File: src/rtl/call_stack_ctrl_pkg.sv
// Shared constants and types for the return-address stack controller.
// Contents:
//   LANES, DEPTH, IP_WIDTH, PTR_W, CNT_W : front-end widths used by the RAS
//   ckpt_t                               : {tos,cnt} packing stored per branch
//   clampCnt()                           : limits an occupancy value to DEPTH
package call_stack_ctrl_pkg;

    localparam int LANES    = 2;
    localparam int DEPTH    = 16;
    localparam int IP_WIDTH = 48;
    localparam int PTR_W    = 4;
    localparam int CNT_W    = PTR_W + 1;

    typedef struct packed {
        logic [PTR_W-1:0] tos;
        logic [CNT_W-1:0] cnt;
    } ckpt_t;

    // A restored occupancy larger than the stack is meaningless; cap it.
    function automatic logic [CNT_W-1:0] clampCnt(input logic [CNT_W-1:0] c);
        if (c > CNT_W'(DEPTH)) begin
            clampCnt = CNT_W'(DEPTH);
        end else begin
            clampCnt = c;
        end
    endfunction

endpackage

File: src/rtl/call_stack_ctrl_if.sv
// Bus between the front end (master) and the return-address stack (slave).
// Inputs to the stack: stall, per-lane vld/push/pop/ret_ip, restore request.
// Outputs of the stack: checkpoint {tos,cnt}, per-lane predictions, underflow.
interface call_stack_ctrl_if;
    import call_stack_ctrl_pkg::*;

    logic                      stall;
    logic [LANES-1:0]          ln_vld;
    logic [LANES-1:0]          ln_push;
    logic [LANES-1:0]          ln_pop;
    logic [LANES*IP_WIDTH-1:0] ln_ret_ip;
    logic                      restore_en;
    logic [PTR_W-1:0]          restore_tos;
    logic [CNT_W-1:0]          restore_cnt;
    logic [PTR_W-1:0]          ckpt_tos;
    logic [CNT_W-1:0]          ckpt_cnt;
    logic [LANES-1:0]          pred_vld;
    logic [LANES*IP_WIDTH-1:0] pred_ip;
    logic                      underflow;

    modport master (
        output stall, ln_vld, ln_push, ln_pop, ln_ret_ip,
               restore_en, restore_tos, restore_cnt,
        input  ckpt_tos, ckpt_cnt, pred_vld, pred_ip, underflow
    );

    modport slave (
        input  stall, ln_vld, ln_push, ln_pop, ln_ret_ip,
               restore_en, restore_tos, restore_cnt,
        output ckpt_tos, ckpt_cnt, pred_vld, pred_ip, underflow
    );

endinterface

File: src/rtl/call_stack_ram.sv
// DEPTH x IP_WIDTH register file holding return IPs.
// Ports: clk; per-lane write enable/address/data (higher lane wins on a
// shared address); per-lane asynchronous read address/data.
// Contents are deliberately not reset.
module call_stack_ram
    import call_stack_ctrl_pkg::*;
(
    input  logic                clk,
    input  logic                wrEn   [LANES],
    input  logic [PTR_W-1:0]    wrAddr [LANES],
    input  logic [IP_WIDTH-1:0] wrData [LANES],
    input  logic [PTR_W-1:0]    rdAddr [LANES],
    output logic [IP_WIDTH-1:0] rdData [LANES]
);

    logic [IP_WIDTH-1:0] memR [DEPTH];

    // Write ports applied in lane order so the youngest lane's write lands last.
    always_ff @(posedge clk) begin
        for (int i = 0; i < LANES; i++) begin
            if (wrEn[i]) begin
                memR[wrAddr[i]] <= wrData[i];
            end
        end
    end

    // Asynchronous read ports.
    always_comb begin
        for (int i = 0; i < LANES; i++) begin
            rdData[i] = memR[rdAddr[i]];
        end
    end

endmodule

File: src/rtl/call_stack_ctrl.sv
// Return-address stack controller.
// Ports: clk, rst (synchronous, active-high), bus (call_stack_ctrl_if.slave).
// Lanes are applied oldest first through a tos/cnt chain; pops read the RAM
// or, when an older lane pushed that slot this cycle, that lane's ret IP.
// Predictions and underflow are registered; the checkpoint is the live tos/cnt.
module call_stack_ctrl
    import call_stack_ctrl_pkg::*;
(
    input  logic             clk,
    input  logic             rst,
    call_stack_ctrl_if.slave bus
);

    logic [PTR_W-1:0]          tosR;
    logic [CNT_W-1:0]          cntR;
    logic [LANES-1:0]          predVldR;
    logic [LANES*IP_WIDTH-1:0] predIpR;
    logic                      underflowR;

    logic [PTR_W-1:0]    tosS;
    logic [CNT_W-1:0]    cntS;
    logic                laneActiveS;
    logic                wrEnS   [LANES];
    logic [PTR_W-1:0]    wrAddrS [LANES];
    logic [IP_WIDTH-1:0] wrDataS [LANES];
    logic [PTR_W-1:0]    rdAddrS [LANES];
    logic [IP_WIDTH-1:0] rdDataS [LANES];
    logic [IP_WIDTH-1:0] predIpS [LANES];
    logic [LANES-1:0]    predVldS;
    logic                underflowS;
    ckpt_t               ckptS;

    assign laneActiveS = !rst && !bus.restore_en && !bus.stall;

    // Lane-serial stack pointer chain: each lane sees the tos/cnt left by older lanes.
    always_comb begin
        tosS       = tosR;
        cntS       = cntR;
        predVldS   = '0;
        underflowS = 1'b0;
        for (int i = 0; i < LANES; i++) begin
            wrEnS[i]   = 1'b0;
            wrAddrS[i] = '0;
            wrDataS[i] = bus.ln_ret_ip[i*IP_WIDTH +: IP_WIDTH];
            rdAddrS[i] = '0;
        end
        for (int i = 0; i < LANES; i++) begin
            if (laneActiveS && bus.ln_vld[i]) begin
                // Pop before push so a call+ret lane replaces the top entry.
                if (bus.ln_pop[i]) begin
                    if (cntS != CNT_W'(0)) begin
                        rdAddrS[i]  = tosS;
                        predVldS[i] = 1'b1;
                        tosS        = tosS - PTR_W'(1);
                        cntS        = cntS - CNT_W'(1);
                    end else begin
                        underflowS = 1'b1;
                    end
                end else begin
                    rdAddrS[i] = '0;
                end
                if (bus.ln_push[i]) begin
                    tosS       = tosS + PTR_W'(1);
                    wrEnS[i]   = 1'b1;
                    wrAddrS[i] = tosS;
                    if (cntS != CNT_W'(DEPTH)) begin
                        cntS = cntS + CNT_W'(1);
                    end else begin
                        cntS = cntS;
                    end
                end else begin
                    wrEnS[i] = 1'b0;
                end
            end else begin
                predVldS[i] = 1'b0;
            end
        end
    end

    // Prediction mux: youngest older lane that wrote the popped slot this cycle wins over the RAM.
    always_comb begin
        for (int i = 0; i < LANES; i++) begin
            if (predVldS[i]) begin
                predIpS[i] = rdDataS[i];
                for (int j = 0; j < i; j++) begin
                    predIpS[i] = (wrEnS[j] && (wrAddrS[j] == rdAddrS[i])) ? wrDataS[j] : predIpS[i];
                end
            end else begin
                predIpS[i] = '0;
            end
        end
    end

    call_stack_ram u_ram (
        .clk    (clk),
        .wrEn   (wrEnS),
        .wrAddr (wrAddrS),
        .wrData (wrDataS),
        .rdAddr (rdAddrS),
        .rdData (rdDataS)
    );

    // State and output registers: reset beats restore, restore beats stall.
    always_ff @(posedge clk) begin
        if (rst) begin
            tosR       <= '0;
            cntR       <= '0;
            predVldR   <= '0;
            predIpR    <= '0;
            underflowR <= 1'b0;
        end else if (bus.restore_en) begin
            tosR       <= bus.restore_tos;
            cntR       <= clampCnt(bus.restore_cnt);
            predVldR   <= '0;
            predIpR    <= '0;
            underflowR <= 1'b0;
        end else if (!bus.stall) begin
            tosR       <= tosS;
            cntR       <= cntS;
            predVldR   <= predVldS;
            underflowR <= underflowS;
            for (int i = 0; i < LANES; i++) begin
                predIpR[i*IP_WIDTH +: IP_WIDTH] <= predIpS[i];
            end
        end
    end

    assign ckptS         = '{tos: tosR, cnt: cntR};
    assign bus.ckpt_tos  = ckptS.tos;
    assign bus.ckpt_cnt  = ckptS.cnt;
    assign bus.pred_vld  = predVldR;
    assign bus.pred_ip   = predIpR;
    assign bus.underflow = underflowR;

endmodule

File: src/flat_wrapper.sv
// flat-port wrapper written by rule: the top's interface ports become plain ports
module call_stack_ctrl_flat import call_stack_ctrl_pkg::*;
  (clk, rst, bus_stall, bus_ln_vld, bus_ln_push, bus_ln_pop, bus_ln_ret_ip, bus_restore_en, bus_restore_tos, bus_restore_cnt, bus_ckpt_tos, bus_ckpt_cnt, bus_pred_vld, bus_pred_ip, bus_underflow);
  call_stack_ctrl_if bus_i ();
  input  logic clk;
  input  logic rst;
  input wire logic [$bits(bus_i.stall)-1:0] bus_stall;
  input wire logic [$bits(bus_i.ln_vld)-1:0] bus_ln_vld;
  input wire logic [$bits(bus_i.ln_push)-1:0] bus_ln_push;
  input wire logic [$bits(bus_i.ln_pop)-1:0] bus_ln_pop;
  input wire logic [$bits(bus_i.ln_ret_ip)-1:0] bus_ln_ret_ip;
  input wire logic [$bits(bus_i.restore_en)-1:0] bus_restore_en;
  input wire logic [$bits(bus_i.restore_tos)-1:0] bus_restore_tos;
  input wire logic [$bits(bus_i.restore_cnt)-1:0] bus_restore_cnt;
  output wire logic [$bits(bus_i.ckpt_tos)-1:0] bus_ckpt_tos;
  output wire logic [$bits(bus_i.ckpt_cnt)-1:0] bus_ckpt_cnt;
  output wire logic [$bits(bus_i.pred_vld)-1:0] bus_pred_vld;
  output wire logic [$bits(bus_i.pred_ip)-1:0] bus_pred_ip;
  output wire logic [$bits(bus_i.underflow)-1:0] bus_underflow;
  assign bus_i.stall = bus_stall;
  assign bus_i.ln_vld = bus_ln_vld;
  assign bus_i.ln_push = bus_ln_push;
  assign bus_i.ln_pop = bus_ln_pop;
  assign bus_i.ln_ret_ip = bus_ln_ret_ip;
  assign bus_i.restore_en = bus_restore_en;
  assign bus_i.restore_tos = bus_restore_tos;
  assign bus_i.restore_cnt = bus_restore_cnt;
  assign bus_ckpt_tos = bus_i.ckpt_tos;
  assign bus_ckpt_cnt = bus_i.ckpt_cnt;
  assign bus_pred_vld = bus_i.pred_vld;
  assign bus_pred_ip = bus_i.pred_ip;
  assign bus_underflow = bus_i.underflow;
  call_stack_ctrl u_core (.clk(clk), .rst(rst), .bus(bus_i));
endmodule
File: config.mk
export PLATFORM = ihp-sg13g2
export DESIGN_NAME = call_stack_ctrl_flat
export DESIGN_NICKNAME = d
export VERILOG_FILES = /design/src/rtl/call_stack_ctrl_pkg.sv /design/src/rtl/call_stack_ctrl_if.sv /design/src/rtl/call_stack_ram.sv /design/src/rtl/call_stack_ctrl.sv /design/src/flat_wrapper.sv
export SDC_FILE = /design/constraint.sdc
export NUM_CORES = 2
export LEC_CHECK = 0
export BUFFER_PORTS_ARGS = -buffer_cell sg13g2_buf_2
export CORE_MARGIN = 25
export CORE_UTILIZATION = 35
export CTS_BUF_LIST = sg13g2_buf_2 sg13g2_buf_4 sg13g2_buf_8
export CTS_CLUSTER_SIZE = 7
export DETAILED_ROUTE_END_ITERATION = 6
export PLACE_DENSITY_LB_ADDON = 0.15
export SLEW_MARGIN = 15
export SYNTH_ARGS = -nofsm -noshare
export SYNTH_HDL_FRONTEND = slang
export SYNTH_SLANG_ARGS = --single-unit
export TNS_END_PERCENT = 20
File: constraint.sdc
create_clock -name clk -period 2.51 [get_ports clk]
set_input_delay 0.502 -clock clk [delete_from_list [all_inputs] [get_ports clk]]
set_output_delay 0.502 -clock clk [all_outputs]
set_load 0.1 [all_outputs]
==> reports/metrics.cfg <==
[finish]
fillerInstances = 18100
drive_above_1_share = 0.1584
area_delta_synth_final_pct = 24.88
final_nets = 8819
fin_util = 0.4404
n_antenna_cell = 0
fin_area_sq_um = 131200
seq_area_sq_um = 42920
multiInputGateArea_sq_um = 51810

[clocking]
clock_latency_ps = 500
cts_tree = built
clkSinkCount = 876
clk_pin_slew_worst_paths_ps = 30
clockRootBuffer = buf_8
clockBufferDepth = 4
cts_buffers = 175
ctsHtreeMaxLevel = 5

[route]
dr_total_vias = 54520
via_per_inst = 6.260
detail-route-antenna-nets = 0
wl_per_cell_microns = 37.86
wl_metal2_microns = 159500
drt-pass1-iter-count = 5
wl_metal3_microns = 158900
wirelength_microns = 329800
drc = 0
drt-initial-drc-count = 3463
metal4_length_microns = 11140

[place]
hpwlAfterDp_microns = 259600
io_buffers = 222
dp_slack_ps = -524.9
placed_area_sq_um = 121900
gp_congestion = 0.4959

[sta]
setup_viol = 24
rsz0062_at_grt = true
finalCritPeriodShare = 1.027
fanout_violations = 1
relSlewSlack = 0.7934
tightest_slew_ps = 518.1
period_needed_ps = 2578
drv_slew = 0
fin_skew_ps = 22.13
finalHoldViolCount = 0
fin_ws_ps = -67.52
fmax_ghz = 0.3880
hold_slack_ps = 179.9

[worst_setup_path]
cp-start-kind = flop
cp_data_arrival_time_ps = 2940
cp_data_required_time_ps = 2870
r2r_cells = 20
crit_type = flop to flop
cp-end-kind = flop
path_max_fanout = 7

[global_routing]
overflow = 0
grt_pass1_wl_microns = 462500
grt_max_degree = 17
gr-usage-all-layers = 0.1146
antenna_found_initial = 3
grt_pass1_vias = 53990

[floorplanning]
nWellTaps = 0
num_rows = 144
die-area_sq_um = 357400
die_w_microns = 597.8
ios = 223
die_h_microns = 597.8
start_util = 0.3527
core-area_sq_um = 297900

[power_and_ir_drop]
ir_worst_vdd_mv = 12.87
leakagePower_nw = 11260
pwr_density_cell_nw_per_um2 = 284.6

[logic_synthesis]
yosysSeqAreaShare = 0.4086
synth_mux_area_frac = 0.1242
yosys.area_share.simple = 0.2016
synth.distinct_cells = 37
syn_inst = 6745
synth_compound_area_frac = 0.1606
synth-xor-area-share = 0.001520
ys.flop_type = dfrbpq_1
synth_comb_area_leader = simple AND/OR/NAND/NOR gates
netlist_area_sq_um = 105000
ys.warnings.count = 1
ys_ff_latch = 876
syn_area_per_cell_sq_um = 15.57

[min_path]
min_path_cells = 3
hp-class = input pin to flop

[outcome]
violations = fanout limit, setup timing
status = finished with violations

[run]
drv_cap = 0

==> kinds of logic after synthesis <==
logic type / Yosys count
AOI/OAI and AO/OA: 1823
xor gates and xnor gates: 11
buffers and inverters: 1060
DFF: 876
muxes: 455
other: 1
and+or+nand+nor: 2519
==> Yosys cell counts, types with 93 or more instances <==
library cell  number  area share
a21oi_1          958       0.083
a22oi_1          101       0.010
buf_1            492       0.034
buf_2            106      0.0092
buf_4             93       0.013
buf_8            133       0.030
dfrbpq_1         876        0.41
inv_1            222       0.012
mux2_1           215       0.037
mux4_1           240       0.087
nand2_1          925       0.064
nand3_1          260       0.022
nand4_1          110       0.011
nor2_1           375       0.026
nor2b_1          479       0.041
nor3_1           139       0.012
o21ai_1          735       0.063
==> stage by stage <==
step | setup TNS [ps] | power, mW | cells
detailed placement | -122390 | 27.73 | 8381
global placement | -157580 | 27.65 | 8376
global route | -76920 | 38.60 | 8710
floorplan | 0 | 25.79 | 7620
finish | -430.0 | 37.33 | 8710
CTS | -40.22 | 37.15 | 8573
==> registers in the layout (all words and copies together), names as in the netlist <==
| name | count |
|---|---|
| u_core.bus.pred_ip | 96 |
| u_core.bus.ckpt_cnt | 5 |
| u_core.bus.underflow | 1 |
| u_core.u_ram.memR | 768 |
| u_core.bus.pred_vld | 2 |
| u_core.bus.ckpt_tos | 4 |
==> worst paths after layout <==
check	from	endpoint	slack (ps)
max	u_core.bus.ckpt_cnt[1]	u_core.bus.pred_ip[86]	-70
min	bus_ln_ret_ip[83]	u_core.u_ram.memR[10][35]	180
max reg2reg	u_core.bus.ckpt_cnt[1]	u_core.bus.pred_ip[86]	-70
min reg2reg	u_core.bus.pred_vld[0]	u_core.bus.pred_vld[0]	320
==> area by class of cell <==
type / count / share of cell area
multi-input cells: 4808 / 0.3950
clock inverters: 3 / 0.0001660
repair buffers: 1745 / 0.1879
flip-flops and latches: 876 / 0.3272
tie cells: 876 / 0.04847
inverters: 222 / 0.009212
clock buffers: 180 / 0.03203
==> layout by cell type, fill, tap and decap left out, types with 224 or more instances in the layout <==
cell type	Yosys	routed
nor2_1	375	363
dfrbpq_1	876	871
buf_8	133	478
a21oi_1	958	953
inv_1	222	224
tiehi	1	876
o21ai_1	735	735
buf_1	492	693
nand3_1	260	260
buf_2	106	483
nand2_1	925	855
nor2b_1	479	478
mux4_1	240	240
==> routing by layer <==
layer   vias to the layer above  track usage  part of all wire
Metal2                    25790       0.2558              0.48
Metal1                    27320            -                 -
Metal3                     1399       0.2035              0.48
Metal5                        -   0.00009338           0.00055
Metal4                       20     0.003123             0.034
==> where the power goes <==
group | switching (mW) | internal [mW]
Sequential | 0.967 | 21.0
Clock | 4.29 | 5.23
Combinational | 2.96 | 2.84
==> timing repair <==
item	4_1_cts	5_1_grt
resized for setup	27	396
setup buffers	10	154
hold buffers	0	2
setup endpoints to repair	165	802
pin swaps	25	141
endpoints found under the hold margin	0	2
==> critical path: stages (launching register included) <==
cell,delay (ps)
dfrbpq_2,190
buf_8,80
buf_2,80
nor4_2,180
buf_1,120
buf_1,70
nor3_1,40
a221oi_1,90
o21ai_1,130
buf_2,110
and4_1,110
a221oi_1,240
buf_8,150
buf_16,80
buf_16,80
buf_16,80
buf_16,80
nor3_1,40
nor4_2,100
nand4_1,280
nand3_1,100
Note: power is estimated with default switching activity, not from simulation.
